This run uses the IHP SG13G2 PDK with a modified .lib file. The gates' delay, capacitance and power values were changed, so the results differ from those of the original IHP SG13G2. The other PDK files (.lef, .gds, wire RC) are unchanged.

`src/rtl/cache_fill_fsm.sv`:
```
// cache_fill_fsm
// ---------------------------------------------------------------------------
// Miss-handling controller for the cache data/tag arrays. When a miss is
// reported, it fetches the 8-word (16-byte) block that holds the missing
// address from the pipelined main memory. It writes each returned word into
// its word slot of the selected line, and it pulses the tag write after the
// last word. The pipeline is stalled for the whole fill.
//
// Ports:
//   clk               rising-edge clock
//   rst               synchronous reset, active-high
//   miss_detected     cache lookup missed this cycle
//   miss_address      byte address of the missing access
//   memory_data_valid memory_data holds a returned word this cycle
//   memory_data       word returned by memory
//   fsm_busy          fill in progress (pipeline stall)
//   mem_read_en       issue a read to memory this cycle
//   memory_address    byte address of the issued read (0 when not reading)
//   write_data_array  write data_out into the data array this cycle
//   word_sel          word index of the current write
//   word_wordline     one-hot decode of word_sel, gated by write_data_array
//   data_out          word to write (memory_data passthrough)
//   write_tag_array   one-cycle pulse to write tag/valid for the filled line
// ---------------------------------------------------------------------------
module cache_fill_fsm #(
  parameter int ADDR_W = 16,
  parameter int DATA_W = 16
) (
  input  logic              clk,
  input  logic              rst,
  input  logic              miss_detected,
  input  logic [ADDR_W-1:0] miss_address,
  input  logic              memory_data_valid,
  input  logic [DATA_W-1:0] memory_data,
  output logic              fsm_busy,
  output logic              mem_read_en,
  output logic [ADDR_W-1:0] memory_address,
  output logic              write_data_array,
  output logic [2:0]        word_sel,
  output logic [7:0]        word_wordline,
  output logic [DATA_W-1:0] data_out,
  output logic              write_tag_array
);

  typedef enum logic {
    IDLE = 1'b0,
    FILL = 1'b1
  } state_t;

  state_t            state_reg, state_next;
  // The counters are 4 bits wide so that they can hold the value 8, which
  // means "all requests issued" or "all words received".
  logic [3:0]        issue_cnt_reg, issue_cnt_next;
  logic [3:0]        recv_cnt_reg, recv_cnt_next;
  logic [ADDR_W-1:0] base_addr_reg, base_addr_next;

  always_ff @(posedge clk) begin
    if (rst) begin
      state_reg     <= IDLE;
      issue_cnt_reg <= 4'd0;
      recv_cnt_reg  <= 4'd0;
      base_addr_reg <= '0;
    end else begin
      state_reg     <= state_next;
      issue_cnt_reg <= issue_cnt_next;
      recv_cnt_reg  <= recv_cnt_next;
      base_addr_reg <= base_addr_next;
    end
  end

  always_comb begin
    state_next       = state_reg;
    issue_cnt_next   = issue_cnt_reg;
    recv_cnt_next    = recv_cnt_reg;
    base_addr_next   = base_addr_reg;
    fsm_busy         = 1'b0;
    mem_read_en      = 1'b0;
    memory_address   = '0;
    write_data_array = 1'b0;
    word_sel         = 3'd0;
    write_tag_array  = 1'b0;

    case (state_reg)
      IDLE: begin
        // Stall in the miss cycle itself. No read is issued until FILL.
        fsm_busy = miss_detected;
        if (miss_detected) begin
          base_addr_next = miss_address & {{(ADDR_W-4){1'b1}}, 4'h0};
          issue_cnt_next = 4'd0;
          recv_cnt_next  = 4'd0;
          state_next     = FILL;
        end
      end

      FILL: begin
        fsm_busy = 1'b1;
        // The issue side runs at one request per cycle. It is independent of
        // the returns, so any memory latency of one cycle or more works.
        if (issue_cnt_reg < 4'd8) begin
          mem_read_en    = 1'b1;
          memory_address = base_addr_reg
                         + {{(ADDR_W-4){1'b0}}, issue_cnt_reg[2:0], 1'b0};
          issue_cnt_next = issue_cnt_reg + 4'd1;
        end
        // Words return in issue order, so the receive count is the word slot.
        if (memory_data_valid) begin
          write_data_array = 1'b1;
          word_sel         = recv_cnt_reg[2:0];
          recv_cnt_next    = recv_cnt_reg + 4'd1;
          if (recv_cnt_reg == 4'd7) begin
            write_tag_array = 1'b1;
            state_next      = IDLE;
          end
        end
      end

      default: state_next = IDLE;
    endcase
  end

  assign data_out = memory_data;

  // 3-to-8 wordline decode. Every line is held low unless a write is active.
  genvar gi;
  generate
    for (gi = 0; gi < 8; gi++) begin : g_wordline
      assign word_wordline[gi] = write_data_array && (word_sel == 3'(gi));
    end
  endgenerate

endmodule

```
`config.mk`:
```
export PLATFORM = ihp-sg13g2
export DESIGN_NAME = cache_fill_fsm
export DESIGN_NICKNAME = d
export VERILOG_FILES = /design/src/rtl/cache_fill_fsm.sv
export SDC_FILE = /design/constraint.sdc
export NUM_CORES = 1
export LEC_CHECK = 0
export BUFFER_PORTS_ARGS = -buffer_cell sg13g2_buf_2
export CAP_MARGIN = 25
export CORE_ASPECT_RATIO = 1.25
export CORE_MARGIN = 20
export CORE_UTILIZATION = 41
export CTS_BUF_LIST = sg13g2_buf_8
export DETAILED_ROUTE_END_ITERATION = 10
export HOLD_SLACK_MARGIN = 0.15
export LIB_FILES = /design/modified/sg13g2_stdcell_typ_1p20V_25C.lib
export PLACE_DENSITY = 0.83
export SLEW_MARGIN = 15
export SYNTH_ARGS = -nofsm -noshare
export SYNTH_HDL_FRONTEND = slang
export SYNTH_SLANG_ARGS = --single-unit
```
`constraint.sdc`:
```
create_clock -name clk -period 0.8 [get_ports clk]
set_clock_uncertainty 0.05 [all_clocks]
set_input_delay 0.08 -clock clk [delete_from_list [all_inputs] [get_ports clk]]
set_output_delay 0.08 -clock clk [all_outputs]
set_load 0.01 [all_outputs]
```
`ihp-sg13g2_excerpts/config.mk`:
```
# Some lines of ihp-sg13g2/config.mk
# The design's config.mk overrides what is set with ?=.
export DONT_USE_CELLS += \
sg13g2_lgcp_1 \
sg13g2_sighold \
sg13g2_slgcp_1 \
sg13g2_dfrbp_2
export CORE_MARGIN ?= 17.5
export PLACE_DENSITY ?= 0.65
export MIN_ROUTING_LAYER    ?= Metal2
export MAX_ROUTING_LAYER    ?= Metal5
```
`ihp-sg13g2_excerpts/tech.lef`:
```
# Some lines of ihp-sg13g2/lef/sg13g2_tech.lef
LAYER Metal1
  TYPE ROUTING ;
  DIRECTION HORIZONTAL ;
  PITCH 0.42 ;
  WIDTH 0.16 ;
END Metal1
LAYER Metal2
  TYPE ROUTING ;
  DIRECTION VERTICAL ;
  PITCH 0.48 ;
  WIDTH 0.20 ;
END Metal2
LAYER Metal3
  TYPE ROUTING ;
  DIRECTION HORIZONTAL ;
  PITCH 0.42 ;
  WIDTH 0.20 ;
END Metal3
LAYER Metal4
  TYPE ROUTING ;
  DIRECTION VERTICAL ;
  PITCH 0.48 ;
  WIDTH 0.20 ;
END Metal4
LAYER Metal5
  TYPE ROUTING ;
  DIRECTION HORIZONTAL ;
  PITCH 0.42 ;
  WIDTH 0.20 ;
END Metal5
# Some lines of ihp-sg13g2/lef/sg13g2_stdcell.lef
SITE CoreSite
  CLASS CORE ;
  SIZE 0.48 BY 3.78 ;
END CoreSite
```
`ihp-sg13g2_excerpts/setRC.tcl`:
```
# Some lines of ihp-sg13g2/setRC.tcl
# Resistance in kohm and capacitance in pF, per um of wire. Final timing uses extracted values instead.
set_layer_rc -layer Metal2 -resistance 2.53519E-03 -capacitance 1.69121E-04
set_layer_rc -layer Metal3 -resistance 1.54329E-03 -capacitance 1.82832E-04
set_layer_rc -layer Metal4 -resistance 6.31424E-04 -capacitance 1.66454E-04
set_layer_rc -layer Metal5 -resistance 6.84051E-04 -capacitance 8.57431E-05
set_wire_rc -signal -resistance 2.07259E-03 -capacitance 1.73072E-04
set_wire_rc -clock -resistance 2.48603E-03 -capacitance 1.44812E-04
```
`ihp-sg13g2_excerpts/modified/cells.lib`:
```
/* modified .lib (not the original values) */
/* Excerpt of the modified library that the flow read. Cells: for some kinds of gate, the type with
   the most instances after synthesis. Some cells of the worst setup path after synthesis are
   included. Delay tables are given for some arcs of that path, cut to the rows and columns near its
   slews and loads. Where several tables fit an arc's edges, the slowest sets its delay; tables that
   set no delay on this path are left out. The other tables are samples, cut to their first index
   points. Everything else is left out. */
/* /design/modified/sg13g2_stdcell_typ_1p20V_25C.lib (modified) */
library (sg13g2_stdcell_typ_1p20V_25C) {
  delay_model : table_lookup;
  capacitive_load_unit (1,pf);
  leakage_power_unit : "1pW";
  time_unit : "1ns";
  voltage_unit : "1V";
  nom_voltage : 1.2;
  power_lut_template (POWER_7x7ds1) {
    variable_1 : input_transition_time;
    variable_2 : total_output_net_capacitance;
  }
  lu_table_template (TIMING_DELAY_7x7ds1) {
    variable_1 : input_net_transition;
    variable_2 : total_output_net_capacitance;
  }
  power_lut_template (passive_POWER_7x1ds1) {
    variable_1 : input_transition_time;
  }
  cell (sg13g2_a21oi_1) {
    area : 9.072;
    cell_leakage_power : 207.203;
    pin (Y) {
      direction : "output";
      function : "!((A1*A2)+B1)";
      max_capacitance : 0.3;
      timing () {
        related_pin : "A1";
        timing_sense : negative_unate;
        timing_type : combinational;
        cell_rise (TIMING_DELAY_7x7ds1) {
          index_1 ("0.0186, 0.0966");
          index_2 ("0.001, 0.0234, 0.039");
          values ( \
            "0.0497248, 0.189425, 0.28486", \
            "0.0770067, 0.223832, 0.319716" \
          );
        }
      }
      internal_power () {
        related_pin : "B1";
        rise_power (POWER_7x7ds1) {
          index_1 ("0.0186, 0.0966");
          index_2 ("0.001, 0.0234, 0.039");
          values ( \
            "0.00313079, 0.00375545, 0.00369782", \
            "0.0030478, 0.00340801, 0.00347507" \
          );
        }
      }
    }
    pin (A1) {
      direction : "input";
      capacitance : 0.00455102;
    }
    pin (A2) {
      direction : "input";
      capacitance : 0.00460473;
    }
    pin (B1) {
      direction : "input";
      capacitance : 0.00434622;
    }
  }
  cell (sg13g2_and2_1) {
    area : 9.072;
    cell_leakage_power : 317.879;
    pin (X) {
      direction : "output";
      function : "(A*B)";
      max_capacitance : 0.3;
      timing () {
        related_pin : "A";
        timing_sense : positive_unate;
        timing_type : combinational;
        cell_rise (TIMING_DELAY_7x7ds1) {
          index_1 ("0.0186, 0.0966");
          index_2 ("0.001, 0.0234, 0.039");
          values ( \
            "0.0669605, 0.136433, 0.180573", \
            "0.0994721, 0.169927, 0.213991" \
          );
        }
      }
    }
    pin (A) {
      direction : "input";
      capacitance : 0.00251713;
    }
    pin (B) {
      direction : "input";
      capacitance : 0.00251076;
    }
  }
  cell (sg13g2_buf_1) {
    area : 7.2576;
    cell_leakage_power : 155.547;
    pin (X) {
      direction : "output";
      function : "A";
      max_capacitance : 0.3;
    }
    pin (A) {
      direction : "input";
      capacitance : 0.0026029;
    }
  }
  cell (sg13g2_buf_4) {
    area : 14.5152;
    pin (X) {
      direction : "output";
      function : "A";
      max_capacitance : 1.2;
      timing () {
        related_pin : "A";
        timing_sense : positive_unate;
        timing_type : combinational;
        cell_fall (TIMING_DELAY_7x7ds1) {
          index_1 ("0.0186, 0.0966, 0.174");
          index_2 ("0.001, 0.0936");
          values ( \
            "0.0487068, 0.0987839", \
            "0.0778792, 0.128743", \
            "0.0971295, 0.14962" \
          );
        }
      }
    }
    pin (A) {
      direction : "input";
      capacitance : 0.00425747;
    }
  }
  cell (sg13g2_buf_8) {
    area : 23.5872;
    pin (X) {
      direction : "output";
      function : "A";
      max_capacitance : 2.4;
      timing () {
        related_pin : "A";
        timing_sense : positive_unate;
        timing_type : combinational;
        cell_rise (TIMING_DELAY_7x7ds1) {
          index_1 ("0.0186, 0.0966");
          index_2 ("0.001, 0.1872, 0.312");
          values ( \
            "0.0435789, 0.100395, 0.134611", \
            "0.0730692, 0.130802, 0.164902" \
          );
        }
      }
    }
    pin (A) {
      direction : "input";
      capacitance : 0.00985065;
    }
  }
  cell (sg13g2_dfrbpq_1) {
    area : 48.9888;
    cell_leakage_power : 1041.45;
    pin (Q) {
      direction : "output";
      function : "IQ";
      max_capacitance : 0.3;
      timing () {
        related_pin : "CLK";
        timing_sense : non_unate;
        timing_type : rising_edge;
        cell_rise (TIMING_DELAY_7x7ds1) {
          index_1 ("0.0186, 0.0966, 0.174");
          index_2 ("0.001, 0.0234");
          values ( \
            "0.123486, 0.175029", \
            "0.153168, 0.205165", \
            "0.173446, 0.225348" \
          );
        }
      }
    }
    pin (CLK) {
      direction : "input";
      capacitance : 0.00324053;
      internal_power () {
        rise_power (passive_POWER_7x1ds1) {
          index_1 ("0.0186, 0.0966");
          values ( \
            "0.0180063, 0.0173766" \
          );
        }
      }
    }
    pin (D) {
      direction : "input";
      capacitance : 0.00166096;
    }
    pin (RESET_B) {
      direction : "input";
      capacitance : 0.00595139;
    }
    ff (IQ,IQN) {
      clear : "RESET_B'";
      clocked_on : "CLK";
      next_state : "D";
    }
  }
  cell (sg13g2_inv_1) {
    area : 5.4432;
    cell_leakage_power : 93.8748;
    pin (Y) {
      direction : "output";
      function : "!(A)";
      max_capacitance : 0.3;
      timing () {
        related_pin : "A";
        timing_sense : negative_unate;
        timing_type : combinational;
        cell_rise (TIMING_DELAY_7x7ds1) {
          index_1 ("0.0186, 0.0966, 0.174");
          index_2 ("0.001, 0.0234");
          values ( \
            "0.0154235, 0.0636727", \
            "0.0298751, 0.0955342", \
            "0.0370945, 0.120773" \
          );
        }
      }
    }
    pin (A) {
      direction : "input";
      capacitance : 0.0029248;
    }
  }
  cell (sg13g2_nand2_1) {
    area : 7.2576;
    cell_leakage_power : 129.181;
    pin (Y) {
      direction : "output";
      function : "!(A*B)";
      max_capacitance : 0.3;
      internal_power () {
        related_pin : "B";
        rise_power (POWER_7x7ds1) {
          index_1 ("0.0186, 0.0966");
          index_2 ("0.001, 0.0234");
          values ( \
            "0.00222505, 0.00239335", \
            "0.00205104, 0.00223807" \
          );
        }
      }
    }
    pin (A) {
      direction : "input";
      capacitance : 0.00282821;
    }
    pin (B) {
      direction : "input";
      capacitance : 0.00291856;
    }
  }
  cell (sg13g2_nand3_1) {
    area : 9.072;
    pin (Y) {
      direction : "output";
      function : "!(A*B*C)";
      max_capacitance : 0.3;
      timing () {
        related_pin : "B";
        timing_sense : negative_unate;
        timing_type : combinational;
        cell_fall (TIMING_DELAY_7x7ds1) {
          index_1 ("0.0186, 0.0966");
          index_2 ("0.001, 0.0234");
          values ( \
            "0.043185, 0.152801", \
            "0.0642337, 0.180683" \
          );
        }
      }
    }
    pin (A) {
      direction : "input";
      capacitance : 0.00282217;
    }
    pin (B) {
      direction : "input";
      capacitance : 0.0029493;
    }
    pin (C) {
      direction : "input";
      capacitance : 0.00291959;
    }
  }
  cell (sg13g2_nor3_1) {
    area : 9.072;
    cell_leakage_power : 193.972;
    pin (Y) {
      direction : "output";
      function : "!(A+B+C)";
      max_capacitance : 0.3;
      timing () {
        related_pin : "A";
        timing_sense : negative_unate;
        timing_type : combinational;
        cell_rise (TIMING_DELAY_7x7ds1) {
          index_1 ("0.0186, 0.0966, 0.174");
          index_2 ("0.001, 0.0234, 0.039");
          values ( \
            "0.0475953, 0.170873, 0.255528", \
            "0.0634508, 0.18785, 0.27277", \
            "0.07308, 0.201303, 0.286356" \
          );
        }
      }
    }
    pin (A) {
      direction : "input";
      capacitance : 0.00373362;
    }
    pin (B) {
      direction : "input";
      capacitance : 0.0037476;
    }
    pin (C) {
      direction : "input";
      capacitance : 0.00359446;
    }
  }
  cell (sg13g2_o21ai_1) {
    area : 9.072;
    cell_leakage_power : 170.964;
    pin (Y) {
      direction : "output";
      function : "!((A1+A2)*B1)";
      max_capacitance : 0.3;
      timing () {
        related_pin : "B1";
        timing_sense : negative_unate;
        timing_type : combinational;
        when : "(!A1 * A2)";
        cell_rise (TIMING_DELAY_7x7ds1) {
          index_1 ("0.0186, 0.0966, 0.174");
          index_2 ("0.001, 0.0234, 0.039");
          values ( \
            "0.0172995, 0.0685496, 0.10306", \
            "0.0329947, 0.097189, 0.132449", \
            "0.0412581, 0.121077, 0.159226" \
          );
        }
      }
    }
    pin (A1) {
      direction : "input";
      capacitance : 0.00461902;
    }
    pin (A2) {
      direction : "input";
      capacitance : 0.00457662;
    }
    pin (B1) {
      direction : "input";
      capacitance : 0.00439719;
    }
  }
  cell (sg13g2_or2_1) {
    area : 9.072;
    cell_leakage_power : 240.131;
    pin (X) {
      direction : "output";
      function : "(A+B)";
      max_capacitance : 0.3;
    }
    pin (A) {
      direction : "input";
      capacitance : 0.00357969;
    }
    pin (B) {
      direction : "input";
      capacitance : 0.00333082;
    }
  }
  cell (sg13g2_or4_1) {
    area : 14.5152;
    pin (X) {
      direction : "output";
      function : "(A+B+C+D)";
      max_capacitance : 0.3;
      timing () {
        related_pin : "C";
        timing_sense : positive_unate;
        timing_type : combinational;
        cell_fall (TIMING_DELAY_7x7ds1) {
          index_1 ("0.0186, 0.0966");
          index_2 ("0.001, 0.0234");
          values ( \
            "0.161251, 0.245291", \
            "0.186109, 0.270769" \
          );
        }
      }
    }
    pin (A) {
      direction : "input";
      capacitance : 0.00375238;
    }
    pin (B) {
      direction : "input";
      capacitance : 0.00362087;
    }
    pin (C) {
      direction : "input";
      capacitance : 0.00357337;
    }
    pin (D) {
      direction : "input";
      capacitance : 0.00345432;
    }
  }
  cell (sg13g2_tiehi) {
    area : 7.2576;
    cell_leakage_power : 93.4864;
    pin (L_HI) {
      direction : "output";
      function : "1";
    }
  }
  cell (sg13g2_xor2_1) {
    area : 14.5152;
    cell_leakage_power : 243.958;
    pin (X) {
      direction : "output";
      function : "(A^B)";
      max_capacitance : 0.3;
      timing () {
        related_pin : "A";
        timing_sense : non_unate;
        timing_type : combinational;
        cell_rise (TIMING_DELAY_7x7ds1) {
          index_1 ("0.0186, 0.0966, 0.174");
          index_2 ("0.001, 0.0234, 0.039");
          values ( \
            "0.0516791, 0.167787, 0.247309", \
            "0.0768588, 0.196915, 0.276696", \
            "0.092268, 0.221434, 0.301883" \
          );
        }
      }
    }
    pin (A) {
      direction : "input";
      capacitance : 0.00781357;
    }
    pin (B) {
      direction : "input";
      capacitance : 0.00698443;
    }
  }
}
```
(results with the modified .lib)
Word level (Yosys, flattened, before mapping):

Index checks and enable logic that the tools add are counted.

* bits of input ports: 36
* bits in registers: 21
* output and inout port bits: 47

* order comparisons: 1
* reduce and logical (&&, ||, !) cells: 12
* $add $sub $neg: 3
* bitwise operators: 1
* muxes and demuxes: 21
* equality and inequality tests: 11

Operators with widths (count)
* $mux W16: 2
* $add A16 B4 Y16: 1
* $pmux W4 S2: 2
* $eq A3 B3 Y1 const B: 4
* $mux W4: 3
* $mux W1: 10
* $add A4 B1 Y4 const B: 2
* $logic_and A1 B1 Y1: 8
* $eq A3 B2 Y1 const B: 2
* $mux W3: 2
* $reduce_and A2 Y1: 3
* $eq A4 B3 Y1 const B: 1
* $lt A4 B4 Y1 const B: 1
* $ne A2 B2 Y1 const B: 2
* $pmux W1 S2: 2
* $eq A3 B1 Y1 const B: 1
* $logic_not A3 Y1: 1
* $ne A2 B1 Y1 const B: 1
* $not A1 Y1: 1

Logic depth before layout (Yosys ltp):

* depth in word-level cells: 4
* mapped depth: 6
* depth with buffers taken out: 4

Least setup slack after synthesis:

Ideal clock, no wire load.

* path type: register to register
* start: register state_reg
* end: register recv_cnt_reg[3]
* cell stages (with the launch flop): 6
* library setup time: 0.096 ns
* data arrival time: 0.534 ns
* path buffers: 2
* data required time: 0.654 ns
* path slack: 0.119 ns
* cells stage by stage: dfrbpq_1 > buf_8 > nand3_1 > buf_4 > or4_1 > o21ai_1

* word-level cells in the longest chain between the ends: 3
* elaborated cells on any way between the ends: 5
* classes of those cells: eq/ne: 2; mux: 1; bitwise: 1; reduce/logical: 1

Ends and longest elaborated chain
* start, declared: line 50 `state_t state_reg, state_next;`
* start signal, assigned: line 64 `state_reg <= state_next;`
* $not A1 Y1 (no line)
* $ne A2 B2 Y1 (no line)
* $reduce_and A2 Y1 (no line)
* end signal, assigned: line 66 `recv_cnt_reg <= recv_cnt_next;`
* end, declared: line 54 `logic [3:0] recv_cnt_reg, recv_cnt_next;`

Several ways; a longest one is shown, not always the timed one.
A chain may end at the register's enable or synchronous reset.

Final worst setup path:

* start: register state_reg
* end: output word_wordline[3]

* word-level cells in the longest chain between the ends: 3
* elaborated cells on any way between the ends: 4
* classes of those cells: eq/ne: 1; mux: 2; reduce/logical: 1

Ends and longest elaborated chain
* $mux W3: line 83 `case (state_reg)`
* $eq A3 B2 Y1: line 127 `assign word_wordline[gi] = write_data_array && (word_sel == 3'(gi));`
* $logic_and A1 B1 Y1 *: line 127
* end, declared: line 40 `output logic [7:0] word_wordline,`

Every way passes the cells marked *; elsewhere a longest branch is shown, timed or not.

Cells and area after synthesis, for the excerpt's cell types:

Cells by type
* nand2_1: count 28, area of all instances 203.2 um^2
* dfrbpq_1: count 21, area of all instances 1028.8 um^2
* a21oi_1: count 18, area of all instances 163.3 um^2
* buf_1: count 18, area of all instances 130.6 um^2
* and2_1: count 15, area of all instances 136.1 um^2
* nand3_1: count 6, area of all instances 54.4 um^2
* inv_1: count 6, area of all instances 32.7 um^2
* nor3_1: count 5, area of all instances 45.4 um^2
* buf_8: count 3, area of all instances 70.8 um^2
* buf_4: count 2, area of all instances 29.0 um^2
* o21ai_1: count 2, area of all instances 18.1 um^2
* or2_1: count 2, area of all instances 18.1 um^2
* or4_1: count 1, area of all instances 14.5 um^2
* xor2_1: count 1, area of all instances 14.5 um^2
* tiehi: count 1, area of all instances 7.3 um^2
* types not in the excerpt (11): count 23, area of all instances 228.6 um^2
* total: count 152, area of all instances 2195.4 um^2

Slew, load and delay along the worst setup path after synthesis:

Ideal clock, no wire load.

* path type: register to register
* clock arrival at the launching flip-flop: 0.0000 ns

Arcs
* dfrbpq_1: timing arc CLK -> Q, transitions rise -> rise, input slew 0.0000 ns, load 0.0100 pF, cell delay 0.1371 ns
* buf_8: timing arc A -> X, transitions rise -> rise, input slew 0.0409 ns, load 0.0334 pF, cell delay 0.0619 ns
* nand3_1: timing arc B -> Y, transitions rise -> fall, input slew 0.0242 ns, load 0.0041 pF, cell delay 0.0598 ns
* buf_4: timing arc A -> X, transitions fall -> fall, input slew 0.0543 ns, load 0.0250 pF, cell delay 0.0752 ns
* or4_1: timing arc C -> X, transitions fall -> fall, input slew 0.0272 ns, load 0.0043 pF, cell delay 0.1763 ns
* o21ai_1: timing arc B1 -> Y, transitions fall -> rise, input slew 0.0448 ns, load 0.0016 pF, cell delay 0.0242 ns

* data arrival time: 0.5345 ns
* data required time: 0.6538 ns
* path slack: 0.1194 ns

(results with the modified .lib)
==> results_dict.tcl <==
set metrics [dict create \
    synth_seq_area_share 0.469 \
    crit_arrival_ps 680 \
    intPower_w 0.00321 \
    endpoint_kind "output port" \
    grt_first_pass_wirelength_um 8120 \
    synth.area.top_cells "dfrbpq_1, nand2_1, a21oi_1, and2_1, buf_1" \
    ant_nets 0 \
    place.gp.congestion 0.513 \
    initial_utilization 0.445 \
    rows 20 \
    worst_slack_ps -9.91 \
    grt_pass1_vias 1134 \
    min_path_type "input port to register" \
    drt_pass1_iterations 4 \
    final.period_utilization 1.01 \
    setup_viol 1 \
    failed_checks "negative setup slack" \
    syn-cell-area_mm2 0.00220 \
    setup_tns_ps -9.91 \
    clk_latency_ps 110 \
    p_comb_frac 0.102 \
    drt_iter0_drc 68 \
    power_density_mw_per_mm2 1080 \
    wire_per_inst_um 22.2 \
    max-vdd-ir-drop_v 0.0111 \
    synth_top_cell_area_share 0.469 \
    timing.final.crit_period_ps 810 \
    largest_reg_flops 12 \
    status "finished with violations" \
    dieArea_mm2 0.0128 \
    grt.total_usage 0.0609 \
    cts-root-buf "buf_8" \
    syn_area_per_cell_um2 14.4 \
    antenna_found_initial 0 \
    fin_nets 291 \
    die_h_um 122 \
    pre_cts_slack_ps 49.0 \
    grt-ovfl-total 0 \
    vias 1231 \
    setup.worst_path.class "register to output port" \
    grt_max_degree 9 \
    worstMarginPinSlew_ps 167 \
    vias_per_cell 4.81 \
    max_slew_margin 0.933 \
    p_seq_frac 0.658 \
    cap_violations 0 \
    multi_input_area_um2 882 \
    netlist_instances 152 \
    switchingPower_w 0.000475 \
    cts_buffers 5 \
    diodes 0 \
    cts_tree "done" \
    max_freq_mhz 1230 \
    dp_hpwl_um 3650 \
    routed_wl_um 5690 \
    num-fill-cells 234 \
    drv_fanout 0 \
    remaining_drc_errors 0 \
    slew_viol_final 0 \
    final-seq-area_mm2 0.00103 \
    grt.busiest_layer "Metal2" \
    tap_cells 0 \
    port_buffers 45 \
    grt.metal3_usage 0.0781 \
    yosys.area.top_type "dfrbpq_1" \
    rsz0062_at_grt "yes" \
    ys_types 26 \
    finalHoldViolations 0 \
    cts.htree.levels 2 \
    power_leakage_nw 204 \
    cp.required_ps 670 \
    metal2_usage 0.180 \
    synth-seq-cells 21 \
    cts_buffer_depth 2 \
    syn_to_final_growth_pct 55.4 \
    yosys_warnings 1 \
    startpoint_type "register" \
    io_pins 83 \
    reg2reg_slack_ps 40 \
    switching_share 0.129 \
    die_w_um 105 \
    use_metal4 0 \
    cts.sinks 21 \
    layout-drive-gt1-share 0.262 \
    p_clk_frac 0.240 \
    path_clk_slew_ps 20 \
    core_mm2 0.00494 \
    path_max_fanout 7 \
]
==> kinds of logic (layout without fill, tap and decap cells) <==
family          after synthesis  count (layout)  share of synthesized area
simple gates                 76              76                      0.304
buf+inv                      32             116                      0.131
flops                        21              21                      0.469
compound gates               20              20                     0.0826
other cells                   2              22                    0.00661
xor+xnor                      1               1                    0.00661
==> power groups by stage <==
stage	combinational [W]	sequential (W)	clock, W
finish	0.000376	0.00243	0.000884
global placement	0.000215	0.00244	0
global route	0.000405	0.00243	0.000939
floorplan	0.000177	0.00244	0
CTS	0.000344	0.00243	0.000902
detailed placement	0.000218	0.00244	0
==> critical path, stage by stage, from the launching register on <==
cell      delay, ps
dfrbpq_2        180
buf_8            70
nand4_1         100
or2_1           140
inv_1            30
buf_2            60
==> metrics by stage <==
stage	utilization	std cells	area, um^2	hold slack, ps	power, W
2_1_floorplan	-	172	2340	122	0.00261
3_3_place_gp	0.533	207	2630	110	0.00265
3_5_place_dp	0.533	207	2630	110	0.00266
4_1_cts	0.667	249	3290	141	0.00367
5_1_grt	0.691	256	3410	163	0.00377
6_report	0.691	256	3410	152	0.00369
==> cells in the final DEF, fill, tap and decap left out, types with 4 or more instances in the layout <==
cell type       n
and2_1         15
nand3_1         6
dlygate4sd3_1  30
tiehi          21
inv_1           9
nor2_1          4
nand2b_1        4
buf_2          49
buf_8           9
a21oi_1        18
buf_1          18
dfrbpq_1       19
nand2_1        28
==> Yosys cell counts <==
library cell	count
inv_2	1
nor3_1	5
a21oi_1	18
tielo	1
nand2_1	28
buf_1	18
o21ai_1	2
nand3_1	6
nand4_1	2
nor4_1	1
or3_1	1
nor2b_1	1
nor2_1	5
or4_1	1
tiehi	1
buf_2	2
buf_8	3
xor2_1	1
nand2b_2	3
nand3b_1	2
nand2b_1	4
dfrbpq_1	21
buf_4	2
inv_1	6
and2_1	15
or2_1	2
==> layout make-up <==
class                           instances  area share
Clock inverter                          3     0.00479
Inverter                                7      0.0128
Multi-Input combinational cell         97       0.259
Sequential cell                        21       0.303
Clock buffer                            5      0.0346
Tie cell                               22      0.0468
Timing Repair Buffer                  101       0.340
==> what timing repair did <==
| item | CTS | global route |
|---|---|---|
| setup endpoints to repair | 17 | 31 |
| pin swaps | 3 | 5 |
| hold buffers | 30 | 1 |
| gates resized for setup | 2 | 13 |
| endpoints found under the hold margin | 34 | 1 |
| setup buffers | 4 | 7 |
==> path summary, 6_finish.rpt <==
check / start / endpoint / depth (start not counted)
hold / removal: miss_detected / base_addr_reg[7] / 4
setup reg to reg: state_reg / recv_cnt_reg[2] / 5
hold reg to reg: base_addr_reg[6] / base_addr_reg[6] / 2
setup / recovery: state_reg / word_wordline[3] / 5
==> per-layer routing <==
layer / part of all wire / routed length [um]
Metal2: 0.60 / 3420
Metal3: 0.37 / 2120
Metal4: 0.026 / 147
Metal5: 0 / 0
No activity file was read; power rests on OpenSTA's default activity.
